==> config.mk <==
export PLATFORM = asap7
export DESIGN_NAME = mem_access_ctrl_flat
export DESIGN_NICKNAME = d
export VERILOG_FILES = /design/src/rtl/mem_access_ctrl_if.sv /design/src/rtl/mem_access_ctrl.sv /design/src/flat_wrapper.sv
export SDC_FILE = /design/constraint.sdc
export NUM_CORES = 1
export LEC_CHECK = 0
export BUFFER_PORTS_ARGS = -buffer_cell BUFx2_ASAP7_75t_R
export CAP_MARGIN = 15
export CORE_ASPECT_RATIO = 0.8
export CORE_MARGIN = 0.5
export CORE_UTILIZATION = 55
export CORNER = TC
export DETAILED_ROUTE_END_ITERATION = 7
export GPL_TIMING_DRIVEN = 0
export PLACE_DENSITY = 0.85
export SETUP_SLACK_MARGIN = 40.0
export SYNTH_ARGS = -nofsm -noshare
export SYNTH_HDL_FRONTEND = slang
export SYNTH_SLANG_ARGS = --single-unit
export TNS_END_PERCENT = 5
==> constraint.sdc <==
# times in ps, capacitances in fF
create_clock -name clk -period 700 [get_ports clk]
set_input_delay 140 -clock clk [delete_from_list [all_inputs] [get_ports clk]]
set_output_delay 140 -clock clk [all_outputs]
set_load 1 [all_outputs]
==> src/rtl/mem_access_ctrl_if.sv <==
// Bus bundle between the MEM stage, the access controller and the board pins.
//   CPU side : mem_read_i / mem_write_i / addr_i / wdata_i in, rdata_o / busy_o / done_o out
//   RAM1     : en/oe/we (active-low), addr, dout/doe/din (shared with UART data)
//   RAM2     : en/oe/we (active-low), addr, dout/doe/din
//   UART     : rdn/wrn strobes (active-low), data_ready/tbre/tsre status in
// slave  = controller view, master = pipeline + board view.
interface mem_access_ctrl_if #(
  parameter int DATA_W = 16,
  parameter int ADDR_W = 16
);
  logic              mem_read_i, mem_write_i;
  logic [ADDR_W-1:0] addr_i;
  logic [DATA_W-1:0] wdata_i, rdata_o;
  logic              busy_o, done_o;
  logic              ram1_en, ram1_oe, ram1_we, ram1_doe;
  logic [ADDR_W-1:0] ram1_addr;
  logic [DATA_W-1:0] ram1_dout, ram1_din;
  logic              ram2_en, ram2_oe, ram2_we, ram2_doe;
  logic [ADDR_W-1:0] ram2_addr;
  logic [DATA_W-1:0] ram2_dout, ram2_din;
  logic              uart_rdn, uart_wrn;
  logic              uart_data_ready, uart_tbre, uart_tsre;

  modport slave (
    input  mem_read_i, mem_write_i, addr_i, wdata_i,
    output rdata_o, busy_o, done_o,
    output ram1_en, ram1_oe, ram1_we, ram1_addr, ram1_dout, ram1_doe,
    input  ram1_din,
    output ram2_en, ram2_oe, ram2_we, ram2_addr, ram2_dout, ram2_doe,
    input  ram2_din,
    output uart_rdn, uart_wrn,
    input  uart_data_ready, uart_tbre, uart_tsre
  );

  modport master (
    output mem_read_i, mem_write_i, addr_i, wdata_i,
    input  rdata_o, busy_o, done_o,
    input  ram1_en, ram1_oe, ram1_we, ram1_addr, ram1_dout, ram1_doe,
    output ram1_din,
    input  ram2_en, ram2_oe, ram2_we, ram2_addr, ram2_dout, ram2_doe,
    output ram2_din,
    input  uart_rdn, uart_wrn,
    output uart_data_ready, uart_tbre, uart_tsre
  );
endinterface

==> src/rtl/mem_access_ctrl.sv <==
// MEM-stage memory access controller.
// Decodes the access address to RAM2 (low space), UART data/status registers
// or RAM1 (high space), runs a SETUP / STROBE(WAIT_CYC) / DONE strobe sequence
// and stalls the pipeline with busy_o until the access completes.
// Ports: clk, rst (async, active-high), bus (mem_access_ctrl_if.slave).
module mem_access_ctrl #(
  parameter int                DATA_W         = 16,
  parameter int                ADDR_W         = 16,
  parameter logic [ADDR_W-1:0] RAM2_TOP       = 16'hBEFF,
  parameter logic [ADDR_W-1:0] UART_DATA_ADDR = 16'hBF00,
  parameter logic [ADDR_W-1:0] UART_STAT_ADDR = 16'hBF01,
  parameter int                WAIT_CYC       = 1
) (
  input  logic               clk,
  input  logic               rst,
  mem_access_ctrl_if.slave   bus
);
  typedef enum logic [1:0] {S_IDLE, S_SETUP, S_STROBE, S_DONE} state_e;
  typedef enum logic [1:0] {T_RAM1, T_RAM2, T_UDATA, T_USTAT} tgt_e;

  localparam logic [2:0] LAST_CNT = 3'(WAIT_CYC - 1);

  state_e            state_q, state_d;
  tgt_e              tgt_q, tgt_d, tgt_dec;
  logic              wr_q, wr_d;
  logic [2:0]        cnt_q, cnt_d;
  logic [DATA_W-1:0] wdata_q, wdata_d, rdata_q, rdata_d;
  logic [ADDR_W-1:0] ram1_addr_q, ram1_addr_d, ram2_addr_q, ram2_addr_d;
  logic              req_ok, active, strobe;

  // Exactly one of read/write makes a valid request.
  assign req_ok = bus.mem_read_i ^ bus.mem_write_i;

  always_comb begin
    if (bus.addr_i <= RAM2_TOP)             tgt_dec = T_RAM2;
    else if (bus.addr_i == UART_DATA_ADDR)  tgt_dec = T_UDATA;
    else if (bus.addr_i == UART_STAT_ADDR)  tgt_dec = T_USTAT;
    else                                    tgt_dec = T_RAM1;
  end

  always_comb begin
    state_d     = state_q;
    tgt_d       = tgt_q;
    wr_d        = wr_q;
    cnt_d       = cnt_q;
    wdata_d     = wdata_q;
    rdata_d     = rdata_q;
    ram1_addr_d = ram1_addr_q;
    ram2_addr_d = ram2_addr_q;
    case (state_q)
      S_IDLE: if (req_ok) begin
        tgt_d   = tgt_dec;
        wr_d    = bus.mem_write_i;
        wdata_d = bus.wdata_i;
        if (tgt_dec == T_RAM1) ram1_addr_d = bus.addr_i;
        if (tgt_dec == T_RAM2) ram2_addr_d = bus.addr_i;
        if (tgt_dec == T_USTAT) begin
          // Status register needs no bus cycle; writes to it are dropped.
          state_d = S_DONE;
          if (!bus.mem_write_i) begin
            rdata_d    = '0;
            rdata_d[1] = bus.uart_data_ready;
            rdata_d[0] = bus.uart_tbre & bus.uart_tsre;
          end
        end else begin
          state_d = S_SETUP;
        end
      end
      S_SETUP: begin
        cnt_d   = '0;
        state_d = S_STROBE;
      end
      S_STROBE: begin
        if (cnt_q == LAST_CNT) begin
          state_d = S_DONE;
          // UART data shares the RAM1 bus.
          if (!wr_q) rdata_d = (tgt_q == T_RAM2) ? bus.ram2_din : bus.ram1_din;
        end else begin
          cnt_d = cnt_q + 3'd1;
        end
      end
      default: state_d = S_IDLE;
    endcase
  end

  always_ff @(posedge clk or posedge rst) begin
    if (rst) begin
      state_q     <= S_IDLE;
      tgt_q       <= T_RAM1;
      wr_q        <= 1'b0;
      cnt_q       <= '0;
      wdata_q     <= '0;
      rdata_q     <= '0;
      ram1_addr_q <= '0;
      ram2_addr_q <= '0;
    end else begin
      state_q     <= state_d;
      tgt_q       <= tgt_d;
      wr_q        <= wr_d;
      cnt_q       <= cnt_d;
      wdata_q     <= wdata_d;
      rdata_q     <= rdata_d;
      ram1_addr_q <= ram1_addr_d;
      ram2_addr_q <= ram2_addr_d;
    end
  end

  // Strobes decode straight from registered state, so reset forces them high at once.
  assign active = (state_q == S_SETUP) || (state_q == S_STROBE);
  assign strobe = (state_q == S_STROBE);

  assign bus.ram1_en   = !(active && tgt_q == T_RAM1);
  assign bus.ram1_oe   = !(strobe && tgt_q == T_RAM1 && !wr_q);
  assign bus.ram1_we   = !(strobe && tgt_q == T_RAM1 &&  wr_q);
  assign bus.ram2_en   = !(active && tgt_q == T_RAM2);
  assign bus.ram2_oe   = !(strobe && tgt_q == T_RAM2 && !wr_q);
  assign bus.ram2_we   = !(strobe && tgt_q == T_RAM2 &&  wr_q);
  assign bus.uart_rdn  = !(strobe && tgt_q == T_UDATA && !wr_q);
  assign bus.uart_wrn  = !(strobe && tgt_q == T_UDATA &&  wr_q);
  // Drive only on writes, so a bus is never driven while its read strobe is low.
  assign bus.ram1_doe  = active && wr_q && (tgt_q == T_RAM1 || tgt_q == T_UDATA);
  assign bus.ram2_doe  = active && wr_q && (tgt_q == T_RAM2);
  assign bus.ram1_dout = wdata_q;
  assign bus.ram2_dout = wdata_q;
  assign bus.ram1_addr = ram1_addr_q;
  assign bus.ram2_addr = ram2_addr_q;
  assign bus.rdata_o   = rdata_q;
  assign bus.done_o    = (state_q == S_DONE);
  assign bus.busy_o    = ((state_q == S_IDLE) && req_ok) || active;
endmodule

==> src/flat_wrapper.sv <==
// flat-port wrapper written by rule: the top's interface ports become plain ports
module mem_access_ctrl_flat 
#(
  parameter int                DATA_W         = 16,
  parameter int                ADDR_W         = 16,
  parameter logic [ADDR_W-1:0] RAM2_TOP       = 16'hBEFF,
  parameter logic [ADDR_W-1:0] UART_DATA_ADDR = 16'hBF00,
  parameter logic [ADDR_W-1:0] UART_STAT_ADDR = 16'hBF01,
  parameter int                WAIT_CYC       = 1
)
  (clk, rst, bus_mem_read_i, bus_mem_write_i, bus_addr_i, bus_wdata_i, bus_rdata_o, bus_busy_o, bus_done_o, bus_ram1_en, bus_ram1_oe, bus_ram1_we, bus_ram1_addr, bus_ram1_dout, bus_ram1_doe, bus_ram1_din, bus_ram2_en, bus_ram2_oe, bus_ram2_we, bus_ram2_addr, bus_ram2_dout, bus_ram2_doe, bus_ram2_din, bus_uart_rdn, bus_uart_wrn, bus_uart_data_ready, bus_uart_tbre, bus_uart_tsre);
  mem_access_ctrl_if #(.DATA_W(DATA_W), .ADDR_W(ADDR_W)) bus_i ();
  input  logic clk;
  input  logic rst;
  input wire logic [$bits(bus_i.mem_read_i)-1:0] bus_mem_read_i;
  input wire logic [$bits(bus_i.mem_write_i)-1:0] bus_mem_write_i;
  input wire logic [$bits(bus_i.addr_i)-1:0] bus_addr_i;
  input wire logic [$bits(bus_i.wdata_i)-1:0] bus_wdata_i;
  output wire logic [$bits(bus_i.rdata_o)-1:0] bus_rdata_o;
  output wire logic [$bits(bus_i.busy_o)-1:0] bus_busy_o;
  output wire logic [$bits(bus_i.done_o)-1:0] bus_done_o;
  output wire logic [$bits(bus_i.ram1_en)-1:0] bus_ram1_en;
  output wire logic [$bits(bus_i.ram1_oe)-1:0] bus_ram1_oe;
  output wire logic [$bits(bus_i.ram1_we)-1:0] bus_ram1_we;
  output wire logic [$bits(bus_i.ram1_addr)-1:0] bus_ram1_addr;
  output wire logic [$bits(bus_i.ram1_dout)-1:0] bus_ram1_dout;
  output wire logic [$bits(bus_i.ram1_doe)-1:0] bus_ram1_doe;
  input wire logic [$bits(bus_i.ram1_din)-1:0] bus_ram1_din;
  output wire logic [$bits(bus_i.ram2_en)-1:0] bus_ram2_en;
  output wire logic [$bits(bus_i.ram2_oe)-1:0] bus_ram2_oe;
  output wire logic [$bits(bus_i.ram2_we)-1:0] bus_ram2_we;
  output wire logic [$bits(bus_i.ram2_addr)-1:0] bus_ram2_addr;
  output wire logic [$bits(bus_i.ram2_dout)-1:0] bus_ram2_dout;
  output wire logic [$bits(bus_i.ram2_doe)-1:0] bus_ram2_doe;
  input wire logic [$bits(bus_i.ram2_din)-1:0] bus_ram2_din;
  output wire logic [$bits(bus_i.uart_rdn)-1:0] bus_uart_rdn;
  output wire logic [$bits(bus_i.uart_wrn)-1:0] bus_uart_wrn;
  input wire logic [$bits(bus_i.uart_data_ready)-1:0] bus_uart_data_ready;
  input wire logic [$bits(bus_i.uart_tbre)-1:0] bus_uart_tbre;
  input wire logic [$bits(bus_i.uart_tsre)-1:0] bus_uart_tsre;
  assign bus_i.mem_read_i = bus_mem_read_i;
  assign bus_i.mem_write_i = bus_mem_write_i;
  assign bus_i.addr_i = bus_addr_i;
  assign bus_i.wdata_i = bus_wdata_i;
  assign bus_rdata_o = bus_i.rdata_o;
  assign bus_busy_o = bus_i.busy_o;
  assign bus_done_o = bus_i.done_o;
  assign bus_ram1_en = bus_i.ram1_en;
  assign bus_ram1_oe = bus_i.ram1_oe;
  assign bus_ram1_we = bus_i.ram1_we;
  assign bus_ram1_addr = bus_i.ram1_addr;
  assign bus_ram1_dout = bus_i.ram1_dout;
  assign bus_ram1_doe = bus_i.ram1_doe;
  assign bus_i.ram1_din = bus_ram1_din;
  assign bus_ram2_en = bus_i.ram2_en;
  assign bus_ram2_oe = bus_i.ram2_oe;
  assign bus_ram2_we = bus_i.ram2_we;
  assign bus_ram2_addr = bus_i.ram2_addr;
  assign bus_ram2_dout = bus_i.ram2_dout;
  assign bus_ram2_doe = bus_i.ram2_doe;
  assign bus_i.ram2_din = bus_ram2_din;
  assign bus_uart_rdn = bus_i.uart_rdn;
  assign bus_uart_wrn = bus_i.uart_wrn;
  assign bus_i.uart_data_ready = bus_uart_data_ready;
  assign bus_i.uart_tbre = bus_uart_tbre;
  assign bus_i.uart_tsre = bus_uart_tsre;
  mem_access_ctrl #(.DATA_W(DATA_W), .ADDR_W(ADDR_W), .RAM2_TOP(RAM2_TOP), .UART_DATA_ADDR(UART_DATA_ADDR), .UART_STAT_ADDR(UART_STAT_ADDR), .WAIT_CYC(WAIT_CYC)) u_core (.clk(clk), .rst(rst), .bus(bus_i));
endmodule
==> results of run 1 <==
sequential cells by signal (all words and copies together) (netlist names):
signal and cells:
u_core.state_q 2, u_core.bus.ram2_addr 16, u_core.bus.ram1_addr 16, u_core.cnt_q 3
u_core.tgt_q 2, u_core.bus.rdata_o 16, u_core.wr_q 1, u_core.bus.ram1_dout 16
per-layer routing:
metal	GRT usage, %	part of all wire (%)	vias up
M1	-	-	1780
M2	30.4	36	2445
M3	22.7	44	411
M4	4.60	14	99
M5	4.79	5.8	0
M6	0	0	0
M7	0	0	-
area by class of cell:
type / count / area (µm²)
buffer: 42 / 3.43
clock buffer: 13 / 1.60
clock inverter: 3 / 0.248
fill: 546 / 24.6
inverter: 79 / 3.47
multi-input combinational: 225 / 22.0
sequential: 72 / 27.3
tap: 66 / 1.92
tie: 72 / 3.15
timing repair buffer: 164 / 12.5
synth_stat cells:
cell         count
AND2x2          10
AND3x1          24
AND3x4           1
AND4x1          16
AND5x2           1
AO21x1          55
AO31x2           1
AO32x1           1
AOI21x1          1
BUFx12f          1
BUFx2           35
BUFx3            4
BUFx4f           1
BUFx6f           1
DFFASRHQNx1     72
INVx1           79
NAND2x1         23
NAND2x2          1
NOR2x1           4
NOR2x2           1
NOR3x2           1
OA211x2          1
OA21x2          53
OAI21x1          2
OR2x2            2
OR3x1            8
OR4x1           18
TIEHIx1          1
XOR2x2           1
through the flow:
| step | hold slack [ps] | cell area (µm²) |
|---|---|---|
| 4_1_cts | 69.8 | 75.5 |
| 6_report | 69.0 | 75.5 |
| 2_1_floorplan | 69.0 | 59.3 |
| 5_1_grt | 70.9 | 75.5 |
| 3_5_place_dp | 70.1 | 73.7 |
| 3_3_place_gp | 69.6 | 73.0 |
worst paths after layout:
check | start | cells past startpoint | endpoint
max | u_core.tgt_q[0]$_DFFE_PP0P_ | 6 | bus_ram2_doe
min | u_core.bus.rdata_o[13]$_DFFE_PP0P_ | 2 | u_core.bus.rdata_o[13]$_DFFE_PP0P_
max reg2reg | u_core.tgt_q[0]$_DFFE_PP0P_ | 6 | u_core.bus.rdata_o[4]$_DFFE_PP0P_
min reg2reg | u_core.bus.rdata_o[13]$_DFFE_PP0P_ | 2 | u_core.bus.rdata_o[13]$_DFFE_PP0P_
max in group asynchronous | rst | 4 | u_core.bus.ram1_dout[2]$_DFFE_PP0P_
min in group asynchronous | rst | 2 | u_core.bus.ram2_addr[3]$_DFFE_PP0P_
cells by family (layout without fill, tap and decap cells):
logic type                after synthesis  count (layout)  share of synthesized area, %
buffers and inverters                 121             301                          12.3
AOI/OAI and AO/OA                     114             114                          19.6
and+or+nand+nor                       110             110                          19.2
DFF                                    72              72                          48.6
other                                   1              72                        0.0779
xor gates and xnor gates                1               1                         0.285
power groups by stage:
| stage | Clock [W] | Sequential, W | Combinational [W] |
|---|---|---|---|
| after floorplan | 0 | 0.000218 | 0.000268 |
| after global placement | 0 | 0.000220 | 0.000370 |
| after detailed placement | 0 | 0.000221 | 0.000377 |
| after CTS | 0.0000879 | 0.000217 | 0.000378 |
| after global routing | 0.0000917 | 0.000220 | 0.000397 |
| final | 0.0000872 | 0.000217 | 0.000379 |
cells in the final DEF, fill, tap and decap left out, types with 9 or more instances in the layout:
cell	synthesis	routed
BUFx2	35	198
AND3x1	24	24
BUFx4	0	9
AND2x2	10	10
AND4x1	16	16
NAND2x1	23	23
AO21x1	55	55
INVx1	79	78
DFFASRHQNx1	72	72
TIEHIx1	1	72
OA21x2	53	53
OR4x1	18	18
worst min-delay path: cells and delay by family (launching register included):
family | cells | cell delay, ps
AOI/OAI and AO/OA | 1 | 21
buffers and inverters | 1 | 11
DFF | 1 | 55
==> metrics.txt, run 1 <==
outcome complete, no violations; I/O Buffers 162; root buffer cell BUFx4; FP Rows 33; die area 123 µm²; clock network fraction of total power 12.8%; largest net degree at the start of global routing 32; final number of max-transition violations 0; setup tns final 0 ps; main area contributors after synthesis DFFASRHQNx1 (49%), OA21x2 (9.6%), AO21x1 (8.6%); area delta synth->final 34.4%; Worst slew margin 71.1%; CTS Hold Bufs 0; DR WL/cell 1.70 µm; Critical Path Max Stage Delay 74 ps; Yosys cell types 29; post-synth top area share 48.6%; CP cell instances INVx1 > NAND2x1 > BUFx2 > INVx1 > AND3x1 > BUFx2; TritonRoute pass-1 iters 2; Peak VDD IR 3.81 mV; CTS clk-pin slew, worst paths 24 ps; leak pwr 54.9 nW; Avg Inst Size Synth 0.134 µm²; nets@finish 736; f_max 2080 MHz; H-Tree Depth 3; Cell Int Power 0.000435 W; worst endpoint required time 560 ps; synth warn 1; Critical Path Slowest Stage Cell DFFASRHQNx1; DR WL M3 551 µm; Data arrival, critical path 340 ps; Mapped Cells 419; Antenna diodes 0; M4 wire length 174 µm; Final Critical Period 480 ps; RSZ-0062 raised after global routing no; crit-path max FO 10; Switch Pwr 0.000247 W; total power 0.000683 W; Slew @ Worst Pin 92.6 ps; Setup Slack @ Placement 265 ps; area leader, netlist DFFASRHQNx1; postcts setup bufs 0; total gr overflow 0; final WL 1250 µm; Total GRT Usage 12.6%; Critical Path Sink Type output pin; crit path launch type flip-flop; TritonCTS Buffers 9; I/O pins 163; clock skew 3.47 ps; initial core utilization 56.1%; sequential-to-total area share from yosys stat 48.6%; Detail Route Antenna Nets 0; Sw Ratio 36.2%; setup ws final 220 ps; first-pass GRT wire length 1980 µm; maximum root-to-sink buffer count 2; number of max-cap violations 0; crit-path leading delay family buffers and inverters; routed length on M2 450 µm; Setup CP Type reg -> out; HPWL Detailed 997 µm; Cell Pwr Density 9040 nW/µm²; Via density 6.43; Comb power frac 55.5%; # DRC 0; CP Buf/Inv Count 4; r2r setup slk 396 ps; DR iter-0 viols 69; register bit total from synthesis 72; clock sinks 72; Core ar. 100 µm²; Placed Cells 720; post-cts sizing count 0; Syn Std Cell Area 56.2 µm²; routability cong. 0.594; via count 4735; final hold violation count 0; Chip Width 12.3 µm; register share of total power 31.8%; layout cell share with drive strength beyond 1 44.2%; CTS tree done; Tcrit/Tclk final 68.6%; Hold Crit Class reg -> reg; vias in the first global route 4376; Die H 10.0 µm; count of final setup violators 0; fin util 75.5%; non-filler instance count after layout 736; Clk Latency, worst-skew pair 62 ps
Power figures use the tool's default switching activity.
==> run 2: changes to the inputs <==
Settings changed: CORE_UTILIZATION 55 to 46, PLACE_DENSITY 0.85 to 0.76.
Clock period 700 ps to 440 ps, I/O delays scaled along.
==> run 2 against run 1 <==
Die area is 18% higher. Clock-buffer cell count is 1 higher. Utilization is 12 points lower. Via count is 2.2% lower. Cell area hardly changed. Clock power is 39% higher. Hold slack worse by 36 ps. Global-route usage is 2.0 points lower.
==> metrics.txt, run 2 (synthesized netlist as in run 1, its figures left out) <==
outcome complete, no violations; Slew @ Worst Pin 63.6 ps; leak pwr 54.7 nW; Die H 10.9 µm; CP Capture Point bus_ram1_en; H-Tree Depth 3; Worst slew margin 80.1%; TritonRoute pass-1 iters 4; final hold violation count 0; Placed Cells 726; vias in the first global route 4313; final number of max-transition violations 0; initial core utilization 46.9%; Setup CP Type reg -> out; layout cell share with drive strength beyond 1 44.6%; # DRC 0; final WL 1240 µm; count of final setup violators 0; Via density 6.23; commonest non-fill, non-tap cell in the layout BUFx2; register share of total power 32.2%; HPWL Detailed 983 µm; non-filler instance count after layout 743; Hold Crit Class in -> async; Detail Route Antenna Nets 0; setup tns final 0 ps; reg2reg start u_core.state_q[1]$_DFFE_PP0P_; via count 4630; Chip Width 13.4 µm; Final Critical Period 386 ps; CTS clk-pin slew, worst paths 22 ps; CTS Hold Bufs 0; worst endpoint required time 352 ps; crit-path max FO 10; Min Hold Slack 33.0 ps; area delta synth->final 34.6%; nets@finish 737; die area 145 µm²; clock skew 3.75 ps; DR WL/cell 1.66 µm; total power 0.00107 W; Reg2Reg Depth 7; total gr overflow 0; Antenna diodes 0; largest net degree at the start of global routing 33; Tcrit/Tclk final 87.8%; Switch Pwr 0.000390 W; Data arrival, critical path 298 ps; Peak VDD IR 3.12 mV; most frequent cells in the layout BUFx2 (201), INVx1 (77), DFFASRHQNx1 (72), TIEHIx1 (72), AO21x1 (55); Total GRT Usage 10.5%; maximum root-to-sink buffer count 2; I/O pins 163; clock sinks 72; Comb power frac 56.4%; Clk Latency, worst-skew pair 62 ps; I/O Buffers 162; f_max 2590 MHz; routability cong. 0.604; Sw Ratio 36.4%; fin util 63.2%; r2r setup slk 156 ps; Critical Path Sink Type output pin; TritonCTS Buffers 9; CTS tree done; clock network fraction of total power 11.3%; RSZ-0062 raised after global routing yes; crit path launch type flip-flop; number of max-cap violations 0; root buffer cell BUFx4; launch point of the critical path u_core.state_q[0]$_DFFE_PP0P_; first-pass GRT wire length 1980 µm; Worst R2R End u_core.bus.ram2_addr[6]$_DFFE_PP0P_; DR iter-0 viols 82; FP Rows 36; Cell Pwr Density 14200 nW/µm²; Core ar. 120 µm²; Cell Int Power 0.000681 W
run 2: layout make-up:
class,instances,area (µm²)
tap,72,2.10
buffer,42,3.43
clock buffer,14,1.41
multi-input combinational,225,22.0
tie,72,3.15
sequential,72,27.3
inverter,79,3.50
timing repair buffer,165,12.5
clock inverter,2,0.160
fill,653,44.1
run 2: worst min path at each step:
stage                                                     end  cells past startpoint
final                     u_core.bus.ram2_addr[3]$_DFFE_PP0P_                      2
after floorplan           u_core.bus.ram2_addr[0]$_DFFE_PP0P_                      2
after global placement     u_core.bus.rdata_o[11]$_DFFE_PP0P_                      2
after detailed placement    u_core.bus.rdata_o[8]$_DFFE_PP0P_                      2
after CTS                 u_core.bus.ram2_addr[7]$_DFFE_PP0P_                      2
after global routing      u_core.bus.ram2_addr[2]$_DFFE_PP0P_                      2
run 2: critical path: stages, from the launching register on:
cell         delay, ps
DFFASRHQNx1         74
BUFx2               42
AND2x2              36
OR2x2               29
AND3x1              27
INVx1                8
BUFx2               19
run 2: power groups by stage:
stage	sequential (W)	clock (W)	combinational (W)
finish	0.000345	0.000121	0.000604
global route	0.000350	0.000129	0.000635
CTS	0.000346	0.000123	0.000604
detailed placement	0.000351	0	0.000600
global placement	0.000351	0	0.000593
floorplan	0.000347	0	0.000426
run 2: what timing repair did:
action                                  4_1_cts  5_1_grt
gates resized for setup                       2        1
endpoints found under the setup margin        4        3
setup buffers                                 0        1
run 2: metrics by stage:
step           setup slack, ps  cell area, µm²
2_1_floorplan              126            59.3
3_3_place_gp              83.4            73.2
3_5_place_dp              81.4            73.8
4_1_cts                   43.0            75.5
5_1_grt                   39.7            75.6
6_report                  53.9            75.6
run 2: metal layers:
metal	track usage, %	routed length [µm]
M2	26.3	479
M3	17.7	513
M4	4.12	173
M5	4.52	69
M6	0	0
M7	0	0
==> run 3: changes to the inputs <==
Settings changed: ABC_CLOCK_PERIOD_IN_PS set to 440, CTS_BUF_LIST set to BUFx4_ASAP7_75t_R BUFx8_ASAP7_75t_R BUFx16f_ASAP7_75t_R.
==> run 3 against run 2 <==
Register-to-register slack barely moved. Power fell by 0.14%. Utilization barely moved. Largest cell class unchanged.
==> metrics.txt, run 3 (synthesized netlist as in run 1, its figures left out) <==
outcome complete, no violations; leak pwr 54.6 nW; r2r setup slk 156 ps; first-pass GRT wire length 1990 µm; most frequent cells in the layout BUFx2 (197), INVx1 (77), DFFASRHQNx1 (72), TIEHIx1 (72), AO21x1 (55); Min Hold Slack 32.6 ps; Setup CP Type reg -> out; Critical Path Sink Type output pin; max layer used M5; Detail Route Antenna Nets 0; crit path launch type flip-flop; CP cell instances BUFx2 > AND2x2 > OR2x2 > AND3x1 > INVx1 > BUFx2; worst endpoint required time 352 ps; final WL 1240 µm; launch point of the critical path u_core.state_q[0]$_DFFE_PP0P_; Final Critical Period 387 ps; area occupied by multi-input gates 22.0 µm²; Via density 6.27; crit-path max FO 10; Placed Cells 726; Worst slew margin 80.0%; Die H 10.9 µm; clock sinks 72; CP Buf/Inv Count 3; Core ar. 120 µm²; die area 145 µm²; Antenna diodes 0; Tcrit/Tclk final 88.1%; number of max-cap violations 0; DR WL/cell 1.67 µm; nets@finish 737; DR iter-0 viols 84; Slew @ Worst Pin 64.1 ps; Chip Width 13.4 µm; non-filler instance count after layout 743; total gr overflow 0; largest net degree at the start of global routing 33; clock skew 3.81 ps; CTS tree done; final hold violation count 0; DR WL M3 514 µm; routability cong. 0.604; vias in the first global route 4314; Cell Pwr Density 14200 nW/µm²; # DRC 0; I/O Buffers 162; CTS clk-pin slew, worst paths 22 ps; maximum root-to-sink buffer count 2; I/O pins 163; HPWL Detailed 983 µm; FF+latch area 27.3 µm²; TritonCTS Buffers 9; M4 wire length 169 µm; via count 4656; count of final setup violators 0; reg2reg start u_core.state_q[1]$_DFFE_PP0P_; root buffer cell BUFx4; H-Tree Depth 3; RSZ-0062 raised after global routing yes; routed length on M2 486 µm; area delta synth->final 34.5%; layout cell share with drive strength beyond 1 44.6%; final number of max-transition violations 0; Critical Path Slowest Stage Cell DFFASRHQNx1; Critical Path Max Stage Delay 74 ps; FP Rows 36; crit-path leading delay family simple AND/OR/NAND/NOR gates; Crit path top cell by count BUFx2; commonest non-fill, non-tap cell in the layout BUFx2; TritonRoute pass-1 iters 3; f_max 2580 MHz; Peak VDD IR 3.06 mV; fill count 657; Data arrival, critical path 299 ps; Total GRT Usage 10.6%; Clk Latency, worst-skew pair 62 ps; Hold Crit Class in -> async; initial core utilization 46.9%; setup tns final 0 ps
-- run 3: changes by cell type in the layout (fill, tap and decap cells not counted) --
cell | previous run | this run
BUFx10 | 1 | 0
BUFx2 | 201 | 197
BUFx4 | 9 | 13
INVx2 | 1 | 2
-- run 3: timing repair --
action / in CTS / in global routing
setup buffers: 0 / 1
resized for setup: 2 / 1
gates cloned: 0 / 0
pin swaps: 0 / 0
endpoints found under the setup margin: 4 / 3
hold buffers: 0 / 0
-- run 3: layout make-up --
type	instances	share of cell area [%]
timing repair buffer	165	16.6
tap	72	2.78
sequential	72	36.1
tie	72	4.17
buffer	42	4.53
inverter	79	4.63
clock buffer	13	1.76
multi-input combinational	225	29.1
clock inverter	3	0.289
-- run 3: worst reg2reg max path, delay by kind of cell (launching register included) --
family	cells	stage delay, ps
AO/OA/AOI/OAI	1	23
buffers and inverters	2	74
flip-flops	1	57
AND/OR/NAND/NOR	4	114
-- run 3: through the flow --
step | total power [W] | instance area (µm²) | util [%] | setup slack, ps
after CTS | 0.00107 | 75.5 | 63.1 | 43.0
after detailed placement | 0.000951 | 73.8 | 61.7 | 81.4
after global routing | 0.00111 | 75.6 | 63.1 | 39.2
after floorplan | 0.000773 | 59.3 | - | 126
after global placement | 0.000944 | 73.2 | 61.2 | 83.4
final | 0.00107 | 75.6 | 63.1 | 52.5
-- run 3: worst paths after layout --
kind                                                       end  depth (start not counted)
min reg2reg                  u_core.bus.rdata_o[8]$_DFFE_PP0P_                          2
max                                                bus_ram1_en                          6
min in group clk           u_core.bus.ram1_dout[0]$_DFFE_PP0P_                          2
min                        u_core.bus.ram2_addr[7]$_DFFE_PP0P_                          2
max in group asynchronous    u_core.bus.rdata_o[3]$_DFFE_PP0P_                          3
max reg2reg                u_core.bus.ram2_addr[3]$_DFFE_PP0P_                          7
-- run 3: metal layers --
layer | global-route usage, % | vias up
M7 | 0 | -
M6 | 0 | 0
M5 | 4.78 | 0
M4 | 4.04 | 86
M3 | 17.7 | 396
M2 | 26.4 | 2392
M1 | - | 1782
-- run 3: report_power, final --
part           internal [W]  leakage (nW)  switching (W)
Combinational      0.000315          40.0       0.000289
Sequential         0.000309          12.9      0.0000364
Clock             0.0000551          1.78      0.0000647
